$ cat config.mk
export PLATFORM = asap7
export DESIGN_NAME = mem_arbiter
export DESIGN_NICKNAME = d
export VERILOG_FILES = /design/src/rtl/mem_arbiter_pkg.sv /design/src/rtl/rr_pick2.sv /design/src/rtl/mem_arbiter.sv
export SDC_FILE = /design/constraint.sdc
export NUM_CORES = 1
export LEC_CHECK = 0
export BUFFER_PORTS_ARGS = -buffer_cell BUFx3_ASAP7_75t_R
export CAP_MARGIN = 20
export CORE_ASPECT_RATIO = 0.8
export CORE_MARGIN = 0.75
export CORE_UTILIZATION = 55
export CORNER = BC
export DETAILED_ROUTE_END_ITERATION = 7
export PLACE_DENSITY = 0.92
export SLEW_MARGIN = 10
export SYNTH_ARGS = -nofsm -noshare
export SYNTH_HDL_FRONTEND = slang
export SYNTH_SLANG_ARGS = --single-unit
export TNS_END_PERCENT = 1
$ cat constraint.sdc
# times in ps, capacitances in fF
create_clock -name clk -period 560 [get_ports clk]
set_input_delay 56 -clock clk [delete_from_list [all_inputs] [get_ports clk]]
set_output_delay 56 -clock clk [all_outputs]
set_load 1 [all_outputs]
$ cat src/rtl/mem_arbiter_pkg.sv
`default_nettype none
// ============================================================================
// Module  : mem_arbiter_pkg -- shared types and constants for the arbiter
// Revision: 1.0 initial release
// ============================================================================
package mem_arbiter_pkg;

    typedef enum logic [1:0] {
        IDLE   = 2'd0,
        ACCESS = 2'd1,
        DONE   = 2'd2
    } state_t;

    typedef enum logic {
        GNT_CPU = 1'b0,
        GNT_DBG = 1'b1
    } gnt_t;

    localparam int unsigned C_WAIT_DEFAULT = 2;
    localparam int          C_CNT_W        = 4;

endpackage : mem_arbiter_pkg
`default_nettype wire

$ cat src/rtl/rr_pick2.sv
`default_nettype none
// ============================================================================
// Module  : rr_pick2 -- two-way round-robin pick, favouring the side not granted last
// Revision: 1.0 initial release
// ============================================================================
module rr_pick2
    import mem_arbiter_pkg::*;
(
    input  logic cpu_req,
    input  logic dbg_req,
    input  gnt_t last_gnt,
    output gnt_t winner,
    output logic valid
);

    always_comb begin
        valid  = cpu_req | dbg_req;
        winner = GNT_CPU;
        if (cpu_req && dbg_req) begin
            winner = (last_gnt == GNT_CPU) ? GNT_DBG : GNT_CPU;
        end else if (dbg_req) begin
            winner = GNT_DBG;
        end
    end

endmodule : rr_pick2
`default_nettype wire

$ cat src/rtl/mem_arbiter.sv
`default_nettype none
// ============================================================================
// Module  : mem_arbiter -- CPU/debug round-robin arbiter onto one fixed-latency memory
// Revision: 1.0 initial release
// ============================================================================
module mem_arbiter
    import mem_arbiter_pkg::*;
#(
    parameter int unsigned WAIT = C_WAIT_DEFAULT
) (
    input  logic        clk,
    input  logic        reset,
    input  logic        cpu_req,
    input  logic        cpu_we,
    input  logic [31:0] cpu_addr,
    input  logic [31:0] cpu_wdata,
    output logic        cpu_ack,
    input  logic        dbg_req,
    input  logic        dbg_we,
    input  logic [31:0] dbg_addr,
    input  logic [31:0] dbg_wdata,
    output logic        dbg_ack,
    output logic [31:0] rdata,
    output logic        err,
    output logic        mem_en,
    output logic        mem_we,
    output logic [31:0] mem_addr,
    output logic [31:0] mem_wdata,
    input  logic [31:0] mem_rdata
);

    gnt_t               w_winner;
    logic               w_valid;
    logic               w_we;
    logic [31:0]        w_addr;
    logic [31:0]        w_wdata;

    state_t             r_state;
    gnt_t               r_last_gnt;
    gnt_t               r_gnt;
    logic [C_CNT_W-1:0] r_cnt;

    rr_pick2 u_pick (
        .cpu_req  (cpu_req),
        .dbg_req  (dbg_req),
        .last_gnt (r_last_gnt),
        .winner   (w_winner),
        .valid    (w_valid)
    );

    always_comb begin
        w_we    = cpu_we;
        w_addr  = cpu_addr;
        w_wdata = cpu_wdata;
        if (w_winner == GNT_DBG) begin
            w_we    = dbg_we;
            w_addr  = dbg_addr;
            w_wdata = dbg_wdata;
        end
    end

    // The mem_* registers double as the latched transaction fields; they are
    // only non-zero while the access is in flight.
    always_ff @(posedge clk) begin
        if (reset) begin
            r_state    <= IDLE;
            r_last_gnt <= GNT_DBG;
            r_gnt      <= GNT_CPU;
            r_cnt      <= '0;
            cpu_ack    <= 1'b0;
            dbg_ack    <= 1'b0;
            rdata      <= '0;
            err        <= 1'b0;
            mem_en     <= 1'b0;
            mem_we     <= 1'b0;
            mem_addr   <= '0;
            mem_wdata  <= '0;
        end else begin
            case (r_state)
                IDLE: begin
                    cpu_ack <= 1'b0;
                    dbg_ack <= 1'b0;
                    rdata   <= '0;
                    err     <= 1'b0;
                    if (w_valid) begin
                        r_gnt      <= w_winner;
                        r_last_gnt <= w_winner;
                        if (w_addr[1:0] != 2'b00) begin
                            r_state <= DONE;
                            err     <= 1'b1;
                            cpu_ack <= (w_winner == GNT_CPU);
                            dbg_ack <= (w_winner == GNT_DBG);
                        end else begin
                            r_state   <= ACCESS;
                            mem_en    <= 1'b1;
                            mem_we    <= w_we;
                            mem_addr  <= w_addr;
                            mem_wdata <= w_wdata;
                            r_cnt     <= C_CNT_W'(WAIT - 1);
                        end
                    end
                end
                ACCESS: begin
                    if (r_cnt == '0) begin
                        r_state   <= DONE;
                        rdata     <= mem_we ? '0 : mem_rdata;
                        cpu_ack   <= (r_gnt == GNT_CPU);
                        dbg_ack   <= (r_gnt == GNT_DBG);
                        mem_en    <= 1'b0;
                        mem_we    <= 1'b0;
                        mem_addr  <= '0;
                        mem_wdata <= '0;
                    end else begin
                        r_cnt <= r_cnt - 1'b1;
                    end
                end
                DONE: begin
                    r_state <= IDLE;
                    cpu_ack <= 1'b0;
                    dbg_ack <= 1'b0;
                    rdata   <= '0;
                    err     <= 1'b0;
                end
                default: begin
                    r_state <= IDLE;
                end
            endcase
        end
    end

endmodule : mem_arbiter
`default_nettype wire

==> impl_metrics.json, run 1 <==
{
  "yosysSeqAreaShare": 0.3456,
  "period_minus_slack_ps": 370.3,
  "p_seq_frac": 0.479,
  "wire_per_inst_um": 1.889,
  "drive_gt1_frac": 0.5636,
  "worst-r2r-cell-count": 6,
  "grt_pass1_vias": 6988,
  "finalCritPeriodShare": 0.6612,
  "path_max_fanout": 64,
  "maxCapViolCount": 0,
  "finalWirelength_um": 2059,
  "crit_arrival_ps": 420,
  "core.rowCount": 42,
  "total_power_mw": 0.6884,
  "setup_violations": 0,
  "place_area_um2": 112.7,
  "hp-class": "input pin to register",
  "clock_skew_ps": 3.683,
  "vdd_ir_drop_max_v": 0.002548,
  "dpl.hpwl_um": 1471,
  "drtPass1Iterations": 4,
  "rrSetupSlack_ps": 190,
  "crit_type": "register to register",
  "slowest_stage": "NAND3x2",
  "portBuffers": 266,
  "timing.rr.end": "mem_addr[7]",
  "grt_pass1_wl_um": 3220,
  "cts_buffers": 9,
  "p_int_mw": 0.4853,
  "die_x_um": 15.96,
  "worst-path-buf-inv": 2,
  "syn_inst": 786,
  "holdPathStages": 3,
  "clock_latency_ps": 50,
  "switchingPower_mw": 0.2031,
  "hold_buffers": 0,
  "cts-root-buf": "BUFx4",
  "start_util": 0.5624,
  "placedCellCount": 1074,
  "slew_headroom": 0.4026,
  "final_net_count": 1167,
  "fin_setup_tns_ps": 0,
  "ys_ff_latch": 109,
  "dieArea_um2": 208.5,
  "cts_resized": 0,
  "grt_usage": 0.1196,
  "gp_congestion": 0.5342,
  "synth_comb_area_leader": "compound AO/OA/AOI/OAI gates",
  "yosys_warnings": 1,
  "n_antenna_cell": 0,
  "clkPwrFrac": 0.232,
  "drt-m2-wl_um": 751,
  "htree_levels": 3,
  "netlist_area_um2": 91.96,
  "slowest_delay_ps": 75,
  "outcome": "finished, final reports clean",
  "min_to": "rdata[11]",
  "yosys.area_share.simple": 0.2450,
  "whs_ps": 14.44,
  "die_height_um": 13.07,
  "cts_setup_buffers": 0,
  "area_delta_synth_final_pct": 24.56,
  "grt_start_max_net_pins": 69,
  "required_ps": 609,
  "switching_share": 0.2950,
  "grt.overflow.total": 0,
  "power_per_cell_area_nw_per_um2": 6010,
  "final_cell_mix": "BUFx3 (271), AND2x2 (129), INVx1 (109), DFFHQNx1 (109), NOR2x1 (102)",
  "rsz0062_at_grt": "false",
  "layout_commonest_cell": "BUFx3",
  "cts_sinks": 109,
  "p_comb_frac": 0.289,
  "clk_pin_slew_ps": 24,
  "drtAntennaViolNets": 0,
  "synthXorXnorAreaFrac": 0.001744,
  "remaining_drc_errors": 0,
  "max_freq_mhz": 2701,
  "tightest_slew_ps": 191.2,
  "p_leak_nw": 82.03,
  "dr_wl_m3_um": 908,
  "path_delay_family": "simple AND/OR/NAND/NOR gates",
  "design_area_um2": 114.5,
  "cts.path.max_buffers": 2,
  "io-pin-count": 267,
  "instances_no_fill": 1090,
  "tritoncts": "done",
  "slew_viol_final": 0,
  "min_from": "mem_rdata[11]",
  "synth_cell_type_count": 30,
  "synth_compound_area_frac": 0.2951,
  "reg2reg_from": "r_state[1]",
  "syn-num-nets": 952,
  "routed_via_density": 6.765,
  "synth_area_per_cell_um2": 0.1170,
  "critPathCaptureType": "register",
  "fill_cells": 877,
  "core_area_um2": 163.5,
  "synthAdderAreaFrac": 0,
  "hold_violations": 0,
  "cp_cell_sequence": "INVx1, OR3x1, NAND3x2, OAI21x1, BUFx3, AO21x1",
  "wl_m4_um": 278,
  "start_kind": "register",
  "drt-initial-drc-count": 201,
  "via_count": 7374
}
[routing by layer]
layer | up-vias | part of all wire | track usage
M1 | 2984 | - | -
M2 | 3714 | 0.36 | 0.2763
M3 | 517 | 0.44 | 0.2217
M4 | 159 | 0.14 | 0.05144
M5 | 0 | 0.058 | 0.03769
M6 | 0 | 0 | 0
M7 | - | 0 | 0
[flip-flops by register name, indices dropped and copies added (netlist names)]
name and count:
r_gnt 1, mem_en 1, r_state 2, cpu_ack 1, err 1, mem_we 1, mem_wdata 32, r_last_gnt 1
dbg_ack 1, rdata 32, mem_addr 32, r_cnt 4
[cells in the mapped netlist]
cell        n  area [um^2]
BUFx4f      2       0.2333
OAI21x1     4       0.4666
BUFx6f      6       0.8748
INVx1     109        4.768
NOR2x1    102        8.923
OR3x1       3       0.2624
AND3x1      1      0.08748
AOI221x1    1       0.2041
AND5x1      1       0.1166
AND2x2    129        11.28
OR4x1       1       0.1021
NAND2x2     1       0.1458
NAND3x2     1       0.2916
BUFx3       7       0.6124
AOI21x1     4       0.4666
XOR2x2      1       0.1604
AO21x1     58        5.074
NOR3x1      2       0.3208
AOI22x1    33        4.811
AO32x1      1       0.1166
AO21x2     10        1.021
OA21x2     67        6.838
OR2x2       4       0.3499
DFFHQNx1  109        31.78
OAI22x1     1       0.1458
BUFx2      53        3.864
NAND2x1     5       0.4374
OA211x2    66        7.698
AND4x1      2       0.2041
AO221x1     2       0.2916
[cell type report]
class	instances	area (um^2)	area share
clock buffer	11	1.152	0.01006
sequential	109	31.78	0.2775
timing repair buffer	272	23.85	0.2082
tap	84	2.449	0.02139
inverter	109	4.768	0.04162
clock inverter	5	0.7144	0.006237
multi-input combinational	500	49.82	0.4350
[kinds of logic after synthesis]
logic type                Yosys count
AOI/OAI and AO/OA                 247
xor gates and xnor gates            1
buffers and inverters             177
DFF                               109
and+or+nand+nor                   252
[per-stage QoR]
step | setup slack (ps) | utilization
after CTS | 217.9 | 0.7006
final | 189.7 | 0.7006
after global routing | 177.3 | 0.7006
after floorplan | 356.2 | -
after detailed placement | 213.7 | 0.6891
after global placement | 214.8 | 0.6891
[tightest hold or removal path: stages]
cell,delay (ps)
BUFx3,10
AOI22x1,6
NOR2x1,6
[power groups by stage]
stage                     Sequential (mW)  Combinational [mW]  Clock (mW)
after detailed placement            0.342               0.199           0
final                               0.330               0.199       0.160
after global placement              0.342               0.197           0
after global routing                0.331               0.208       0.170
after floorplan                     0.340               0.139           0
after CTS                           0.330               0.199       0.162
[how the worst max path moves through the flow]
| stage | start | to | slack, ps | depth (start not counted) |
|---|---|---|---|---|
| after global placement | r_state[1] | mem_wdata[2] | 215 | 6 |
| after detailed placement | r_state[1] | mem_wdata[4] | 214 | 6 |
| after floorplan | dbg_addr[1] | mem_wdata[10] | 356 | 7 |
| after CTS | r_state[1] | mem_wdata[11] | 218 | 6 |
| final | r_state[1] | mem_addr[7] | 190 | 6 |
| after global routing | r_state[1] | mem_addr[9] | 177 | 6 |
Power figures use the tool's default switching activity.
==> inputs of run 2 (changes only) <==
Settings changed: CORE_UTILIZATION 55 to 46, PLACE_DENSITY 0.92 to 0.83.
Clock period 560 ps to 340 ps, I/O delays scaled along.
==> run 2 against run 1 <==
Net effect: critical path type unchanged; highest routed layer unchanged; worst hold slack worse by 9.4 ps; largest power group unchanged; clock power is 85% higher; cell count is 4.2% higher; via count is 1.7% higher; sequential cell count stayed put.
==> impl_metrics.json, run 2 (same netlist as run 1, synthesis figures left out) <==
{
  "core_area_um2": 195.8,
  "n_antenna_cell": 0,
  "cts_sinks": 109,
  "gp_congestion": 0.5550,
  "critPathCaptureType": "register",
  "slew_headroom": 0.3692,
  "multi_input_area_um2": 49.82,
  "outcome": "finished, final reports clean",
  "hp-class": "input pin to register",
  "grt.overflow.total": 0,
  "seq_area_um2": 31.78,
  "drt-initial-drc-count": 125,
  "via_count": 7496,
  "hold_buffers": 32,
  "cts-root-buf": "BUFx4",
  "grt_start_max_net_pins": 105,
  "drtPass1Iterations": 2,
  "p_leak_nw": 84.42,
  "clock_latency_ps": 50,
  "io-pin-count": 267,
  "power_per_cell_area_nw_per_um2": 9988,
  "top_regs": "mem_addr x32, mem_wdata x32, rdata x32",
  "remaining_drc_errors": 0,
  "slew_viol_final": 0,
  "finalWirelength_um": 2157,
  "dieArea_um2": 244.8,
  "die_height_um": 14.15,
  "setup_violations": 0,
  "maxCapViolCount": 0,
  "dpl.hpwl_um": 1533,
  "htree_levels": 3,
  "period_minus_slack_ps": 280.2,
  "core.rowCount": 46,
  "crit_type": "register to register",
  "clk_pin_slew_ps": 23,
  "setup_ws_ps": 59.78,
  "tritoncts": "done",
  "start_util": 0.4695,
  "rsz0062_at_grt": "false",
  "fill_cells": 1084,
  "holdPathStages": 4,
  "cts_setup_buffers": 0,
  "final_net_count": 1205,
  "hold_violations": 0,
  "area_delta_synth_final_pct": 28.14,
  "cts_resized": 0,
  "postLayoutCoreUtil": 0.6017,
  "total_power_mw": 1.177,
  "portBuffers": 266,
  "tightest_slew_ps": 201.9,
  "layout_commonest_cell": "BUFx3",
  "vdd_ir_drop_max_v": 0.003472,
  "drive_gt1_frac": 0.5795,
  "finalCritPeriodShare": 0.8242,
  "required_ps": 383,
  "max_freq_mhz": 3569,
  "routed_via_density": 6.599,
  "die_x_um": 17.31,
  "grt_pass1_vias": 7194,
  "clock_skew_ps": 3.339,
  "drtAntennaViolNets": 0,
  "crit_arrival_ps": 323,
  "start_kind": "register",
  "cts_buffers": 9,
  "path_max_fanout": 48,
  "worst-r2r-cell-count": 6,
  "dp_slack_ps": 67.82,
  "fin_setup_tns_ps": 0,
  "grt_usage": 0.1057,
  "grt_pass1_wl_um": 3382,
  "wire_per_inst_um": 1.899,
  "cts.path.max_buffers": 2,
  "final_cell_mix": "BUFx3 (275), AND2x2 (129), INVx1 (109), DFFHQNx1 (109), NOR2x1 (102)"
}
[run 2: power breakdown]
| group | switching (mW) | internal (mW) |
|---|---|---|
| combinational | 0.145 | 0.192 |
| clock | 0.160 | 0.137 |
| sequential | 0.0205 | 0.523 |
[run 2: critical path, cell delays in order, from the launching register on]
cell	delay, ps
DFFHQNx1	67
INVx1	11
OR3x1	43
NAND3x2	43
BUFx3	45
OA211x2	33
AO21x1	12
[run 2: path summary, 6_finish.rpt]
| check | startpoint | end | slack (ps) |
|---|---|---|---|
| min reg2reg | mem_addr[0] | mem_addr[0] | 36 |
| max reg2reg | r_state[1] | mem_addr[21] | 60 |
| min | mem_rdata[6] | rdata[6] | 5 |
| max | r_state[1] | mem_addr[21] | 60 |
[run 2: cell type report]
| class | count | area share |
|---|---|---|
| multi-input combinational | 500 | 0.4228 |
| sequential | 109 | 0.2697 |
| timing repair buffer | 310 | 0.2277 |
| inverter | 109 | 0.04046 |
| tap | 92 | 0.02277 |
| clock buffer | 14 | 0.01534 |
| clock inverter | 2 | 0.001237 |
[run 2: routing by layer]
metal	wire, um	part of all wire	vias up	GRT usage
M1	-	-	3060	-
M2	848	0.39	3784	0.2484
M3	939	0.44	488	0.1951
M4	236	0.11	164	0.03864
M5	132	0.061	0	0.03554
M6	0	0	0	0
M7	0	0	-	0
[run 2: stage by stage]
stage	hold WS, ps	instance area, um^2	std cells
finish	5.033	117.8	1136
floorplan	34.77	91.96	786
global route	1.245	117.8	1136
global placement	35.70	113.5	1088
detailed placement	35.93	113.5	1088
CTS	3.044	117.8	1136
==> inputs of run 3 (changes only) <==
Settings changed: ABC_AREA set to 1, CORE_UTILIZATION 46 to 52, PLACE_DENSITY 0.83 to 0.88.
Clock period 340 ps to 290 ps, I/O delays scaled along.
==> run 3 against run 2 <==
Net effect: global-route usage up 0.13 points; worst setup slack lost 49 ps; combinational power grew 70%; clock power rose by 54%; maximum frequency increased by 0.44%; critical path depth is 2 higher; critical path type unchanged; highest routed layer unchanged.
==> impl_metrics.json, run 3 <==
{
  "switchingPower_mw": 0.5182,
  "yosysMostFrequentCell": "OA21x2",
  "cts_buffers": 9,
  "seq_area_um2": 31.78,
  "cts_resized": 0,
  "synth_compound_area_frac": 0.3473,
  "period_minus_slack_ps": 279.0,
  "layout_commonest_cell": "BUFx3",
  "slew_viol_final": 0,
  "yosys_warnings": 1,
  "start_kind": "register",
  "setup_violations": 0,
  "hold_violations": 0,
  "clock_skew_ps": 3.626,
  "drive_gt1_frac": 0.5548,
  "via_count": 7514,
  "drtAntennaViolNets": 0,
  "syn-num-nets": 939,
  "remaining_drc_errors": 0,
  "yosys.area_share.simple": 0.1950,
  "hp-class": "input pin to register",
  "synthXorXnorAreaFrac": 0.001634,
  "drtPass1Iterations": 3,
  "synth_cell_type_count": 25,
  "cts.path.max_buffers": 2,
  "p_int_mw": 1.154,
  "required_ps": 328,
  "grt_pass1_vias": 6996,
  "design_area_um2": 123.7,
  "p_comb_frac": 0.343,
  "core_area_um2": 186.3,
  "synthTopCellsByCount": "OA21x2 (163), INVx1 (114), DFFHQNx1 (109), AOI21x1 (71)",
  "synthArstFlopShare": 0,
  "finalWirelength_um": 2095,
  "portBuffers": 266,
  "vdd_ir_drop_max_v": 0.007096,
  "yosysSeqAreaShare": 0.3238,
  "setup.worst_path.start": "r_state[1]",
  "setup_ws_ps": 11.00,
  "critPathCaptureType": "register",
  "slew_headroom": 0.002369,
  "htree_levels": 3,
  "p_leak_nw": 83.31,
  "finalCritPeriodShare": 0.9621,
  "dp_slack_ps": 35.61,
  "fill_cells": 947,
  "area_delta_synth_final_pct": 26.01,
  "gp_congestion": 0.5572,
  "synth_area_per_cell_um2": 0.1270,
  "cts-root-buf": "BUFx4",
  "outcome": "finished, final reports clean",
  "rsz0062_at_grt": "false",
  "reg2reg_from": "r_state[1]",
  "grt.overflow.total": 0,
  "netlist_area_um2": 98.15,
  "grt_start_max_net_pins": 68,
  "die_x_um": 16.86,
  "switching_share": 0.3099,
  "cts_sinks": 109,
  "synthAdderAreaFrac": 0,
  "n_antenna_cell": 0,
  "final_net_count": 1201,
  "core.rowCount": 45,
  "tritoncts": "done",
  "path_max_fanout": 67,
  "top_regs": "mem_addr x32, mem_wdata x32, rdata x32",
  "grt_pass1_wl_um": 3264,
  "ys_ff_latch": 109,
  "cts_setup_buffers": 0,
  "drt-initial-drc-count": 84,
  "multi_input_area_um2": 53.39,
  "start_util": 0.5268,
  "synth_area_leaders": "DFFHQNx1 (32%), OA21x2 (17%), NAND3x1 (10%)",
  "synth_comb_area_leader": "compound AO/OA/AOI/OAI gates",
  "p_seq_frac": 0.384,
  "clkPwrFrac": 0.273,
  "synth_top_area_frac": 0.3238,
  "final_cell_mix": "BUFx3 (278), OA21x2 (163), INVx1 (114)",
  "dieArea_um2": 232.5,
  "clock_latency_ps": 51,
  "routed_via_density": 6.650,
  "syn_inst": 773,
  "ys.flop_type": "DFFHQNx1",
  "maxCapViolCount": 0,
  "clk_pin_slew_ps": 25,
  "power_per_cell_area_nw_per_um2": 13520,
  "min_from": "reset",
  "crit_type": "register to register",
  "dpl.hpwl_um": 1510,
  "wire_per_inst_um": 1.854,
  "placedCellCount": 1080,
  "yosys.area.top_type": "DFFHQNx1",
  "crit_arrival_ps": 317,
  "tightest_slew_ps": 319.2,
  "max_freq_mhz": 3584,
  "die_height_um": 13.79,
  "place_area_um2": 118.2,
  "instances_no_fill": 1130,
  "grt_usage": 0.1070,
  "io-pin-count": 267,
  "fin_setup_tns_ps": 0
}
[run 3: area by class of cell]
cell class	instances	area share
sequential	109	0.2570
clock inverter	2	0.003654
multi-input combinational	479	0.4317
clock buffer	14	0.02087
timing repair buffer	317	0.2226
inverter	119	0.04303
tap	90	0.02122
[run 3: metal layers]
| layer | share of wire | routed length (um) | vias to the layer above | track usage |
|---|---|---|---|---|
| M1 | - | - | 3049 | - |
| M2 | 0.38 | 791 | 3811 | 0.2458 |
| M3 | 0.44 | 924 | 500 | 0.1895 |
| M4 | 0.12 | 247 | 154 | 0.04985 |
| M5 | 0.063 | 131 | 0 | 0.04196 |
| M6 | 0 | 0 | 0 | 0 |
| M7 | 0 | 0 | - | 0 |
[run 3: logic make-up (layout without fill, tap and decap cells)]
logic type                count (synthesis)  after routing
AOI/OAI and AO/OA                       314            314
xor gates and xnor gates                  1              1
buffers and inverters                   185            452
DFF                                     109            109
and+or+nand+nor                         164            164
[run 3: critical path, stage by stage, from the launching register on]
cell	delay, ps
DFFHQNx1	56
INVx2	17
NOR2x2	18
INVx2	10
BUFx3	32
OA21x2	32
OA21x2	18
NAND3x1	9
AOI21x1	11
[run 3: worst paths after layout]
| kind | endpoint | slack [ps] | cells past startpoint |
|---|---|---|---|
| worst max-delay path | mem_addr[19] | 11 | 8 |
| worst min-delay path | mem_addr[17] | 7 | 4 |
| worst max register to register | mem_addr[19] | 11 | 8 |
| worst min register to register | r_cnt[3] | 36 | 1 |
[run 3: repair_timing]
item | CTS | global route
setup endpoints to repair | 0 | 0
hold buffers | 11 | 23
endpoints found under the hold margin | 11 | 23
[run 3: through the flow]
step	utilization	hold WS [ps]	power, mW
final	0.6638	6.579	1.672
after detailed placement	0.6342	35.93	1.223
after floorplan	-	34.31	1.124
after global placement	0.6342	36.18	1.220
after global routing	0.6638	3.983	1.716
after CTS	0.6548	0.01659	1.666
[run 3: power groups by stage]
stage	Clock, mW	Sequential, mW	Combinational (mW)
floorplan	0	0.664	0.460
global placement	0	0.665	0.556
detailed placement	0	0.665	0.558
CTS	0.461	0.642	0.564
global route	0.476	0.644	0.597
finish	0.457	0.642	0.574
